**src/rtl/mips_mc_pkg.sv**
```systemverilog
// Shared encodings for the multicycle MIPS control path and its datapath.
// States, opcodes, mux selects and the bundled control-strobe struct.
package mips_mc_pkg;

    typedef enum logic [3:0] {
        S_FETCH  = 4'd0,
        S_DECODE = 4'd1,
        S_MEMADR = 4'd2,
        S_MEMRD  = 4'd3,
        S_MEMWB  = 4'd4,
        S_MEMWR  = 4'd5,
        S_EXEC   = 4'd6,
        S_ALUWB  = 4'd7,
        S_BRANCH = 4'd8,
        S_ADDIEX = 4'd9,
        S_ADDIWB = 4'd10,
        S_JUMP   = 4'd11
    } state_t;

    localparam logic [5:0] OP_RTYPE = 6'h00;
    localparam logic [5:0] OP_LW    = 6'h23;
    localparam logic [5:0] OP_SW    = 6'h2B;
    localparam logic [5:0] OP_BEQ   = 6'h04;
    localparam logic [5:0] OP_J     = 6'h02;
    localparam logic [5:0] OP_ADDI  = 6'h08;

    localparam logic [1:0] SRCB_REG     = 2'b00;
    localparam logic [1:0] SRCB_FOUR    = 2'b01;
    localparam logic [1:0] SRCB_IMM     = 2'b10;
    localparam logic [1:0] SRCB_IMM_SH2 = 2'b11;

    localparam logic [1:0] ALUOP_ADD   = 2'b00;
    localparam logic [1:0] ALUOP_SUB   = 2'b01;
    localparam logic [1:0] ALUOP_FUNCT = 2'b10;

    localparam logic [1:0] PCSRC_ALU    = 2'b00;
    localparam logic [1:0] PCSRC_ALUOUT = 2'b01;
    localparam logic [1:0] PCSRC_JUMP   = 2'b10;

    typedef struct packed {
        logic       pc_write;
        logic       pc_write_cond;
        logic       iord;
        logic       mem_read;
        logic       mem_write;
        logic       ir_write;
        logic       mem_to_reg;
        logic       reg_dst;
        logic       reg_write;
        logic       alu_src_a;
        logic [1:0] alu_src_b;
        logic [1:0] alu_op;
        logic [1:0] pc_source;
    } ctrl_t;

endpackage

```
**src/rtl/mc_ctrl_decode.sv**
```systemverilog
// Moore strobe map: current state (plus mem_ready while fetching) to datapath controls.
module mc_ctrl_decode
    import mips_mc_pkg::*;
(
    input  state_t     state,
    input  logic       mem_ready,
    output ctrl_t      ctrl
);

    always_comb begin
        // NOTE: default every output before the case so no path leaves a latch behind.
        ctrl = '0;
        case (state)
            S_FETCH: begin
                ctrl.mem_read  = 1'b1;
                ctrl.alu_src_b = SRCB_FOUR;
                ctrl.ir_write  = mem_ready;
                ctrl.pc_write  = mem_ready;
            end
            S_DECODE: ctrl.alu_src_b = SRCB_IMM_SH2;
            S_MEMADR: begin
                ctrl.alu_src_a = 1'b1;
                ctrl.alu_src_b = SRCB_IMM;
            end
            S_MEMRD: begin
                ctrl.mem_read = 1'b1;
                ctrl.iord     = 1'b1;
            end
            S_MEMWB: begin
                ctrl.reg_write  = 1'b1;
                ctrl.mem_to_reg = 1'b1;
            end
            S_MEMWR: begin
                ctrl.mem_write = 1'b1;
                ctrl.iord      = 1'b1;
            end
            S_EXEC: begin
                ctrl.alu_src_a = 1'b1;
                ctrl.alu_op    = ALUOP_FUNCT;
            end
            S_ALUWB: begin
                ctrl.reg_write = 1'b1;
                ctrl.reg_dst   = 1'b1;
            end
            S_BRANCH: begin
                ctrl.alu_src_a     = 1'b1;
                ctrl.alu_op        = ALUOP_SUB;
                ctrl.pc_write_cond = 1'b1;
                ctrl.pc_source     = PCSRC_ALUOUT;
            end
            S_ADDIEX: begin
                ctrl.alu_src_a = 1'b1;
                ctrl.alu_src_b = SRCB_IMM;
            end
            S_ADDIWB: ctrl.reg_write = 1'b1;
            S_JUMP: begin
                ctrl.pc_write  = 1'b1;
                ctrl.pc_source = PCSRC_JUMP;
            end
            default: ctrl = '0;
        endcase
    end

endmodule

```
**src/rtl/multicycle_control.sv**
```systemverilog
// Main control FSM for the multicycle MIPS datapath: state register, opcode latch,
// illegal-opcode pulse and retired-instruction counter around the strobe decoder.
module multicycle_control
    import mips_mc_pkg::*;
#(
    parameter int COUNT_W = 32
) (
    input  logic               clk,
    input  logic               rst,
    input  logic [5:0]         opcode,
    input  logic               mem_ready,
    output logic               pc_write,
    output logic               pc_write_cond,
    output logic               iord,
    output logic               mem_read,
    output logic               mem_write,
    output logic               ir_write,
    output logic               mem_to_reg,
    output logic               reg_dst,
    output logic               reg_write,
    output logic               alu_src_a,
    output logic [1:0]         alu_src_b,
    output logic [1:0]         alu_op,
    output logic [1:0]         pc_source,
    output logic [3:0]         state,
    output logic               illegal_op,
    output logic [COUNT_W-1:0] instr_count
);

    state_t     state_q, state_d;
    logic [5:0] op_q;
    logic       illegal_d;
    logic       retire;
    ctrl_t      ctrl;

    always_comb begin
        state_d   = state_q;
        illegal_d = 1'b0;
        retire    = 1'b0;
        case (state_q)
            S_FETCH:  if (mem_ready) state_d = S_DECODE;
            S_DECODE: begin
                case (opcode)
                    OP_LW, OP_SW: state_d = S_MEMADR;
                    OP_RTYPE:     state_d = S_EXEC;
                    OP_BEQ:       state_d = S_BRANCH;
                    OP_J:         state_d = S_JUMP;
                    OP_ADDI:      state_d = S_ADDIEX;
                    default: begin
                        state_d   = S_FETCH;
                        illegal_d = 1'b1;
                    end
                endcase
            end
            // Only lw/sw reach here; the opcode captured in DECODE picks the access.
            S_MEMADR: state_d = (op_q == OP_SW) ? S_MEMWR : S_MEMRD;
            S_MEMRD:  if (mem_ready) state_d = S_MEMWB;
            S_MEMWR: begin
                if (mem_ready) begin
                    state_d = S_FETCH;
                    retire  = 1'b1;
                end
            end
            S_EXEC:   state_d = S_ALUWB;
            S_ADDIEX: state_d = S_ADDIWB;
            S_MEMWB, S_ALUWB, S_ADDIWB, S_BRANCH, S_JUMP: begin
                state_d = S_FETCH;
                retire  = 1'b1;
            end
            default:  state_d = S_FETCH;
        endcase
    end

    always_ff @(posedge clk) begin
        // NOTE: state uses non-blocking assignments so every register samples pre-edge values.
        if (rst) begin
            state_q     <= S_FETCH;
            op_q        <= '0;
            illegal_op  <= 1'b0;
            instr_count <= '0;
        end else begin
            state_q    <= state_d;
            illegal_op <= illegal_d;
            if (state_q == S_DECODE) op_q <= opcode;
            if (retire) instr_count <= instr_count + COUNT_W'(1);
        end
    end

    mc_ctrl_decode u_decode (
        .state     (state_q),
        .mem_ready (mem_ready),
        .ctrl      (ctrl)
    );

    // Write/access strobes are squashed during reset so no partial writeback escapes.
    assign pc_write      = ctrl.pc_write      & ~rst;
    assign pc_write_cond = ctrl.pc_write_cond & ~rst;
    assign ir_write      = ctrl.ir_write      & ~rst;
    assign reg_write     = ctrl.reg_write     & ~rst;
    assign mem_write     = ctrl.mem_write     & ~rst;
    assign mem_read      = ctrl.mem_read      & ~rst;
    assign iord          = ctrl.iord;
    assign mem_to_reg    = ctrl.mem_to_reg;
    assign reg_dst       = ctrl.reg_dst;
    assign alu_src_a     = ctrl.alu_src_a;
    assign alu_src_b     = ctrl.alu_src_b;
    assign alu_op        = ctrl.alu_op;
    assign pc_source     = ctrl.pc_source;
    assign state         = state_q;

endmodule

```
**config.mk**
```make
export PLATFORM = asap7
export DESIGN_NAME = multicycle_control
export DESIGN_NICKNAME = d
export VERILOG_FILES = /design/src/rtl/mips_mc_pkg.sv /design/src/rtl/mc_ctrl_decode.sv /design/src/rtl/multicycle_control.sv
export SDC_FILE = /design/constraint.sdc
export NUM_CORES = 1
export LEC_CHECK = 0
export BUFFER_PORTS_ARGS = -buffer_cell BUFx2_ASAP7_75t_R
export CAP_MARGIN = 20
export CELL_PAD_IN_SITES_DETAIL_PLACEMENT = 0
export CELL_PAD_IN_SITES_GLOBAL_PLACEMENT = 1
export CORE_MARGIN = 1
export CORE_UTILIZATION = 41
export CORNER = BC
export CTS_BUF_LIST = BUFx4_ASAP7_75t_R BUFx8_ASAP7_75t_R
export CTS_CLUSTER_SIZE = 25
export DETAILED_ROUTE_END_ITERATION = 10
export GPL_TIMING_DRIVEN = 0
export PLACE_DENSITY = 0.76
export RECOVER_POWER = 25
export SYNTH_ARGS = -nofsm -noshare
export SYNTH_HDL_FRONTEND = slang
export SYNTH_SLANG_ARGS = --single-unit
```
**constraint.sdc**
```tcl
# times in ps, capacitances in fF
create_clock -name clk -period 240 [get_ports clk]
set_clock_uncertainty 15 [all_clocks]
set_input_delay 48 -clock clk [delete_from_list [all_inputs] [get_ports clk]]
set_output_delay 48 -clock clk [all_outputs]
set_load 3 [all_outputs]
```
==> results.toml, run 1 <==
[clock_network]
cts_made_buffers = 5
clk_latency_ps = 44
cts.sinks = 43
cts_hold_buf = 0
cts_tree = "built"
htree_levels = 2
clk_path_buf_depth = 2
cts.clk_slew.worst_paths_ps = 19
root_buffer = "BUFx4"

[route]
drt-initial-drc-count = 46
dr_wl_m4_um = 82
m2_length_um = 411
wl_m3_um = 494
drc = 0
drtAntennaViolNets = 0
drt_wl_total_um = 1020
vias = 3525
via_per_inst = 7.008
wire_per_inst_um = 2.028
firstDrtPassIters = 4

[run_status]
violations = "setup timing"
outcome = "finished with violations"

[sta]
setup_viol = 6
fmax_mhz = 4035
setup_tns_ps = -29.83
worst_slack_ps = -7.838
finalMaxSlewViolations = 0
rsz0062_at_grt = "true"
fin_crit_ps = 247.8
min_period_over_period_pct = 103.3
slew_headroom_pct = 73.93
tightest_slew_ps = 83.43
hold_viol_final = 0

[global_routing]
grt-ovfl-total = 0
grt_first_pass_wirelength_um = 1615
grt_max_degree = 14
grt_usage_pct = 8.392
grt_pass1_vias = 3383

[logic_synthesis]
ys_seq_elements = 43
yosysTopAreaCell = "DFFHQNx1"
synth_area_um2 = 41.68
syn_avg_cell_area_um2 = 0.1205
yosysTopAreaCellShare_pct = 30.08
ys_top_cells_by_count = "DFFHQNx1, INVx1, NOR2x1"
synth.area.top_cells = "DFFHQNx1, NOR2x1, OR4x1, INVx1, AO21x1"
synth_warnings = 1
seq_area_frac_synth_pct = 30.08
synthArstFlopShare_pct = 0
synthCells = 346
synthFlopType = "DFFHQNx1"
synth.distinct_cells = 41
synthesis.nets = 355

[critical_path]
required_ps = 177
ff2ff_path_depth = 5
arrival_ps = 185
cp_max_fo = 5
cp-end-kind = "primary output"
worstReg2RegEnd = "instr_count[15]"
crit-reg2reg-launch = "instr_count[6]"
path_class = "reg2out"
critPathLaunchType = "register"
worst-r2r-setup-slack_ps = 6

[power]
comb_power_share_pct = 46.3
sequentialPowerShare_pct = 35.5
power.internal_uw = 593.0
power_switching_uw = 329.6
irDropWorstVdd_mv = 4.946
pwr-share-clk_pct = 18.3
power_leakage_uw = 0.03429
powerDensity_nw_per_um2 = 17910
p_sw_share_pct = 35.72
total_power_uw = 922.6

[die]
start_util_pct = 41.54
ios = 62
core_area_um2 = 100.3
fp.dieW_um = 12.08
die-height_um = 12.08
rows = 37
die_area_um2 = 146.0

[worst_hold_path]
hp-start = "opcode[5]"
min_path_type = "in2reg"
min_path_cells = 2
hold_end = "op_q[5]"

[finish]
diodes = 0
areaGrowthSynthToFinish_pct = 23.61
final_area_um2 = 51.53
finalCoreUtilization_pct = 51.35
final_net_count = 437
drive_gt1_share_pct = 43.12

[job]
cap_violations = 0

[placement]
dpl_cell_area_um2 = 48.29
numPortBuffers = 61
gp_congestion = 0.5477
dp.final_hpwl_um = 737.5
## stage by stage
| step | instances | setup slack, ps | hold slack (ps) |
|---|---|---|---|
| after floorplan | 346 | 10.01 | 25.42 |
| after global placement | 481 | -1.918 | 27.55 |
| after detailed placement | 481 | -1.578 | 27.84 |
| after CTS | 498 | -6.640 | 10.80 |
| after global routing | 503 | -13.20 | 10.33 |
| final | 503 | -7.838 | 10.96 |
## sequential cells by signal, indices dropped and copies added, names as in the netlist
| name | flops |
|---|---|
| op_q | 6 |
| state | 4 |
| instr_count | 32 |
| illegal_op | 1 |
## how the worst max path moves through the flow
stage,start,endpoint,slack [ps],depth (start not counted)
global placement,state[1],instr_count[24],-2,6
global route,state[1],reg_write,-13,7
finish,state[1],reg_write,-8,7
floorplan,state[2],pc_write,10,5
CTS,state[1],reg_write,-7,7
detailed placement,state[1],instr_count[20],-2,6
## what timing repair did
action,in CTS,in global routing
setup endpoints to repair,14,29
pin swaps,5,4
setup buffers,11,5
resized for setup,29,14
## critical path, cell delays in order, from the launching register on
cell	delay, ps
DFFHQNx2	51
BUFx6f	18
INVx5	6
AND2x4	14
NOR2x2	6
AND2x2	15
OA21x2	17
BUFx6f	13
## power by group through the flow
| stage | combinational, µW | clock (µW) | sequential, µW |
|---|---|---|---|
| floorplan | 269 | 0 | 338 |
| global placement | 336 | 0 | 339 |
| detailed placement | 336 | 0 | 339 |
| CTS | 404 | 169 | 328 |
| global route | 442 | 175 | 329 |
| finish | 427 | 168 | 327 |
## cells in the final DEF (no fill, tap or decap), drive strengths merged, types with 10 or more instances in the layout
cell type,instances
BUF,105
INV,49
OA211,13
OA21,10
NAND2,12
AO21,25
OR4,21
AND3,18
OR3,22
NOR2,30
DFFHQN,43
AND5,16
AND2,10
## kinds of logic after synthesis
logic type      after synthesis  synth area share [%]
compound gates               67                 20.15
simple gates                160                 37.88
flops                        43                 30.08
xor+xnor                      5                 1.924
buf+inv                      71                 9.969
## area by class of cell
cell class	instances	area (µm²)
fillers	563	48.81
clock inverters	2	0.1312
clock buffers	6	0.6853
flip-flops and latches	43	12.55
inverters	47	2.245
multi-input cells	232	25.35
well taps	74	2.158
repair buffers	77	6.284
plain buffers	22	2.114
## layer usage
layer  vias up  part of all wire [%]  track usage [%]
M6           0                     0                0
M7           -                     0                0
M5           0                   3.1            2.124
M4          56                   8.0            2.081
M2        1873                    40            19.65
M1        1409                     -                -
M3         187                    48            16.95
Power figures use the tool's default switching activity.
==> inputs of run 2 (changes only) <==
--- a/config.mk
+++ b/config.mk
@@ -20,4 +20,6 @@
 export RECOVER_POWER = 25
 export SYNTH_ARGS = -nofsm -noshare
 export SYNTH_HDL_FRONTEND = slang
+export SYNTH_HIERARCHICAL = 1
+export SYNTH_MINIMUM_KEEP_SIZE = 0
 export SYNTH_SLANG_ARGS = --single-unit
==> run 2 against run 1 <==
  * The run still ends with setup timing unresolved
  * Synthesized cell count fell by 6.6%
  * Clock power rose by 9%
  * Sequential power fell by 11%
  * Sequential share of layout area rose by 0.25 points
  * Total power fell by 27%
  * Via count fell by 12%
  * Area after synthesis fell by 5.2%
  * Fmax fell by 4.7%
  * Register-to-register slack got worse by 12 ps
  * Highest routed layer unchanged
==> results.toml, run 2 <==
[run_status]
outcome = "finished with violations"
violations = "setup timing"

[global_routing]
grt_usage_pct = 7.353
grt_first_pass_wirelength_um = 1350
grt_pass1_vias = 3028
grt_use_m3_pct = 15.58
m4_usage_pct = 2.297
grt_max_degree = 15
grt-ovfl-total = 0
m2_usage_pct = 15.89
top_usage_layer = "M2"

[clock_network]
cts_made_buffers = 5
root_buffer = "BUFx4"
cts.clk_slew.worst_paths_ps = 19
cts.sinks = 43
htree_levels = 2
cts_tree = "built"
clk_latency_ps = 43
clk_path_buf_depth = 2

[worst_hold_path]
min_path_type = "in2reg"
hold_end = "op_q[0]"
hp-start = "opcode[0]"
min_path_cells = 2

[placement]
gp_congestion = 0.5189
dp.final_hpwl_um = 599.8
numPortBuffers = 61

[critical_path]
slowest_delay_ps = 48
required_ps = 177
cp.depth = 8
critPathSlowestCell = "DFFHQNx2"
cp-end-kind = "primary output"
critPathLaunchType = "register"
cp_num_buf_inv = 5
path_cells = "INVx3, BUFx6f, INVx3, OR3x1, NOR2x1, BUFx3, AND2x4, BUFx6f"
crit-reg2reg-launch = "state[1]"
cp_max_fo = 6
path_class = "reg2out"
worst-r2r-setup-slack_ps = -6
worstReg2RegEnd = "instr_count[7]"
ff2ff_path_depth = 9
arrival_ps = 197
path_delay_family = "buffers and inverters"

[logic_synthesis]
synth.area.top_cells = "DFFHQNx1, XNOR2x2, OR3x1, INVx1, AND2x2"
synth_warnings = 33
yosysTopAreaCell = "DFFHQNx1"
synthFlopType = "DFFHQNx1"
yosysTopAreaCellShare_pct = 31.72
synthesis.nets = 332
seq_area_frac_synth_pct = 31.72
synthCells = 323
yosysMostFrequentCell = "INVx1"
synthArstFlopShare_pct = 0
synth_area_um2 = 39.53
ys_top_cells_by_count = "INVx1, DFFHQNx1, OR3x1"
synth.distinct_cells = 41
syn_avg_cell_area_um2 = 0.1224
ys_seq_elements = 43

[die]
core_area_um2 = 95.00
ios = 62
die_area_um2 = 139.7
die-height_um = 11.82
start_util_pct = 41.61
rows = 36
fp.dieW_um = 11.82

[finish]
fillers = 559
diodes = 0
finalCoreUtilization_pct = 53.74
drive_gt1_share_pct = 49.05
mostFrequentLayoutCells = "BUFx2, INVx1, DFFHQNx1"
final_net_count = 428
top_register = "instr_count"
largest_register_ffs = 32
final_common_cell = "BUFx2"
areaGrowthSynthToFinish_pct = 29.18

[route]
firstDrtPassIters = 3
drt-initial-drc-count = 52
drtAntennaViolNets = 0
drt_wl_total_um = 818
drc = 0
wire_per_inst_um = 1.663
via_per_inst = 6.307
vias = 3103

[sta]
finalMaxSlewViolations = 0
fmax_mhz = 3846
hold_viol_final = 0
worst_slack_ps = -19.99
fin_crit_ps = 260.0
min_period_over_period_pct = 108.3
rsz0062_at_grt = "true"
setup_viol = 14
holdWs_ps = 12.11
slew_headroom_pct = 86.42
tightest_slew_ps = 43.47

[power]
total_power_uw = 672.1
irDropWorstVdd_mv = 4.430
powerDensity_nw_per_um2 = 13160
power_leakage_uw = 0.03679

[job]
cap_violations = 0
run 2: worst max path at each step:
stage	slack (ps)	to	from
finish	-20	pc_write_cond	state[3]
global route	-27	pc_write_cond	state[1]
CTS	-19	pc_write_cond	state[1]
detailed placement	-13	instr_count[20]	mem_ready
global placement	-13	instr_count[20]	mem_ready
floorplan	3	instr_count[24]	state[3]
run 2: stage by stage:
stage | worst slack (ps) | setup TNS (ps) | std cells | area (µm²)
after floorplan | 2.776 | 0 | 323 | 39.56
after global placement | -12.99 | -120.0 | 456 | 46.10
after detailed placement | -13.40 | -118.5 | 456 | 46.10
after CTS | -19.07 | -147.4 | 487 | 50.36
after global routing | -26.62 | -291.1 | 492 | 51.06
final | -19.99 | -184.2 | 492 | 51.06
run 2: cell families (layout without fill, tap and decap cells):
group | count (synthesis) | after routing | synth area share [%]
compound gates | 40 | 40 | 11.77
xor+xnor | 22 | 22 | 9.037
buf+inv | 70 | 167 | 10.62
flops | 43 | 43 | 31.72
simple gates | 148 | 148 | 36.85
run 2: timing repair:
item,CTS,global route
gates resized for setup,36,11
endpoints found under the setup margin,24,18
endpoints found under the hold margin,1,0
pin swaps,6,11
cloned,2,1
setup buffers,21,4
hold buffers,1,0
run 2: final cells by class:
cell class	count	area (µm²)	area share [%]
plain buffers	16	1.895	3.712
repair buffers	90	7.961	15.59
flip-flops and latches	43	12.57	24.61
clock buffers	7	0.8602	1.685
well taps	72	2.100	4.112
multi-input cells	210	22.95	44.95
clock inverters	1	0.08748	0.1713
inverters	53	2.639	5.168
run 2: where the power goes:
group | leakage [µW] | total, µW | switching [µW] | internal, µW
Combinational | 0.0289 | 199 | 90.6 | 109
Clock | 0.000750 | 183 | 92.7 | 90.1
Sequential | 0.00716 | 290 | 5.08 | 285
Total | 0.0368 | 672 | 188 | 484
run 2: layer usage:
layer	routed length (µm)	vias to the layer above
M5	32	0
M1	-	1285
M3	413	133
M6	0	0
M7	0	-
M4	60	41
M2	312	1644
==> inputs of run 3 (changes only) <==
--- a/config.mk
+++ b/config.mk
@@ -18,6 +18,7 @@
 export GPL_TIMING_DRIVEN = 0
 export PLACE_DENSITY = 0.76
 export RECOVER_POWER = 25
+export SETUP_SLACK_MARGIN = 15.0
 export SYNTH_ARGS = -nofsm -noshare
 export SYNTH_HDL_FRONTEND = slang
 export SYNTH_HIERARCHICAL = 1
==> run 3 against run 2 <==
  * Sequential share of layout area is 0.69 points lower
  * Sequential power hardly changed
  * Cell count is 2.0% higher
  * Worst setup slack better by 1.7 ps
  * Largest power group unchanged
  * Combinational power hardly changed
  * Largest cell class unchanged
  * Cell area is 3.1% higher
  * The flow still finishes with violations (setup timing)
  * Highest routed layer unchanged
  * Clock power is 4% lower
==> results.toml, run 3 (synthesis results as in run 2) <==
[route]
drtAntennaViolNets = 0
drt-initial-drc-count = 81
top_layer = "M5"
wire_per_inst_um = 1.675
m2_length_um = 312
firstDrtPassIters = 6
dr_wl_m4_um = 72
wl_m3_um = 425
via_per_inst = 6.454
drt_wl_total_um = 841
vias = 3240
drc = 0

[finish]
diodes = 0
fillers = 523
areaGrowthSynthToFinish_pct = 33.24
final_common_cell = "BUFx2"
drive_gt1_share_pct = 51.16
largest_register_ffs = 32
stdcell_count = 502
final_net_count = 438
top_register = "instr_count"
mostFrequentLayoutCells = "BUFx2, INVx1, DFFHQNx1"
finalCoreUtilization_pct = 55.43

[critical_path]
required_ps = 177
arrival_ps = 195
path_class = "reg2out"
cp_max_fo = 8
cp-end-kind = "primary output"
critPathLaunchType = "register"

[die]
die_area_um2 = 139.7
ios = 62
fp.dieW_um = 11.82
die-height_um = 11.82
rows = 36
core_area_um2 = 95.00
start_util_pct = 41.61

[clock_network]
cts.clk_slew.worst_paths_ps = 20
htree_levels = 2
cts_hold_buf = 0
cts.sinks = 43
clk_path_buf_depth = 2
clk_latency_ps = 43
cts_tree = "built"
cts_made_buffers = 5
root_buffer = "BUFx4"

[sta]
setup_viol = 12
rsz0062_at_grt = "true"
fmax_mhz = 3872
fin_crit_ps = 258.3
worst_slack_ps = -18.25
tightest_slew_ps = 44.05
slew_headroom_pct = 86.23
holdWs_ps = 4.081
finalMaxSlewViolations = 0
min_period_over_period_pct = 107.6
hold_viol_final = 0

[placement]
gp_congestion = 0.5149
dp.final_hpwl_um = 585.3
dp.cells = 456
numPortBuffers = 61
place_ws_ps = -11.92

[worst_hold_path]
min_path_type = "in2reg"

[power]
powerDensity_nw_per_um2 = 12630
irDropWorstVdd_mv = 4.280
power_leakage_uw = 0.03959
total_power_uw = 665.4

[run_status]
violations = "setup timing"
outcome = "finished with violations"

[job]
cap_violations = 0

[global_routing]
grt_max_degree = 14
grt-ovfl-total = 0
grt_pass1_vias = 2982
grt_usage_pct = 7.199
grt_first_pass_wirelength_um = 1324
-- run 3: repair_timing --
action                                 4_1_cts  5_1_grt
setup endpoints to repair                   34       39
setup buffers                               29        8
cloned                                       0        1
resized for setup                           45       15
pin swaps                                   22       34
endpoints found under the hold margin        0        0
-- run 3: per-stage QoR --
step	area, µm²	setup TNS (ps)
2_1_floorplan	39.70	0
3_3_place_gp	46.25	-75.13
3_5_place_dp	46.25	-75.83
4_1_cts	51.18	-126.1
5_1_grt	52.66	-209.7
6_report	52.66	-133.6
-- run 3: power breakdown --
part	leakage [µW]	internal (µW)	switching (µW)	total, µW
sequential	0.00725	285	5.34	290
combinational	0.0316	110	90.3	201
clock	0.000690	82.1	92.7	175
total	0.0396	477	188	665
-- run 3: critical path, stage by stage, from the launching register on --
cell,delay [ps]
DFFHQNx1,41
BUFx6f,16
INVx8,6
BUFx12f,13
OR3x1,24
NOR2x1,11
BUFx3,14
AND2x4,13
BUFx6f,12
-- run 3: path summary, 6_finish.rpt --
check | start | end | slack (ps) | depth (start not counted)
max | state[1] | pc_write_cond | -18 | 8
min | rst | instr_count[22] | 4 | 2
max reg2reg | state[1] | instr_count[7] | 0.07 | 9
min reg2reg | instr_count[29] | instr_count[29] | 34 | 2
-- run 3: area by class of cell --
class                           instances  area (µm²)  area share [%]
Clock buffer                            7      0.7873           1.495
Inverter                               53       2.654           5.039
Tap cell                               72       2.100           3.987
Multi-Input combinational cell        210       23.12           43.91
Sequential cell                        43       12.60           23.92
Clock inverter                          1      0.1021          0.1938
Buffer                                 17       2.114           4.014
Timing Repair Buffer                   99       9.185           17.44
-- run 3: layer usage --
| layer | vias to the layer above | GRT usage [%] |
|---|---|---|
| M1 | 1303 | - |
| M2 | 1711 | 15.33 |
| M3 | 183 | 15.09 |
| M4 | 43 | 2.617 |
| M5 | 0 | 2.018 |
| M6 | 0 | 0 |
| M7 | - | 0 |
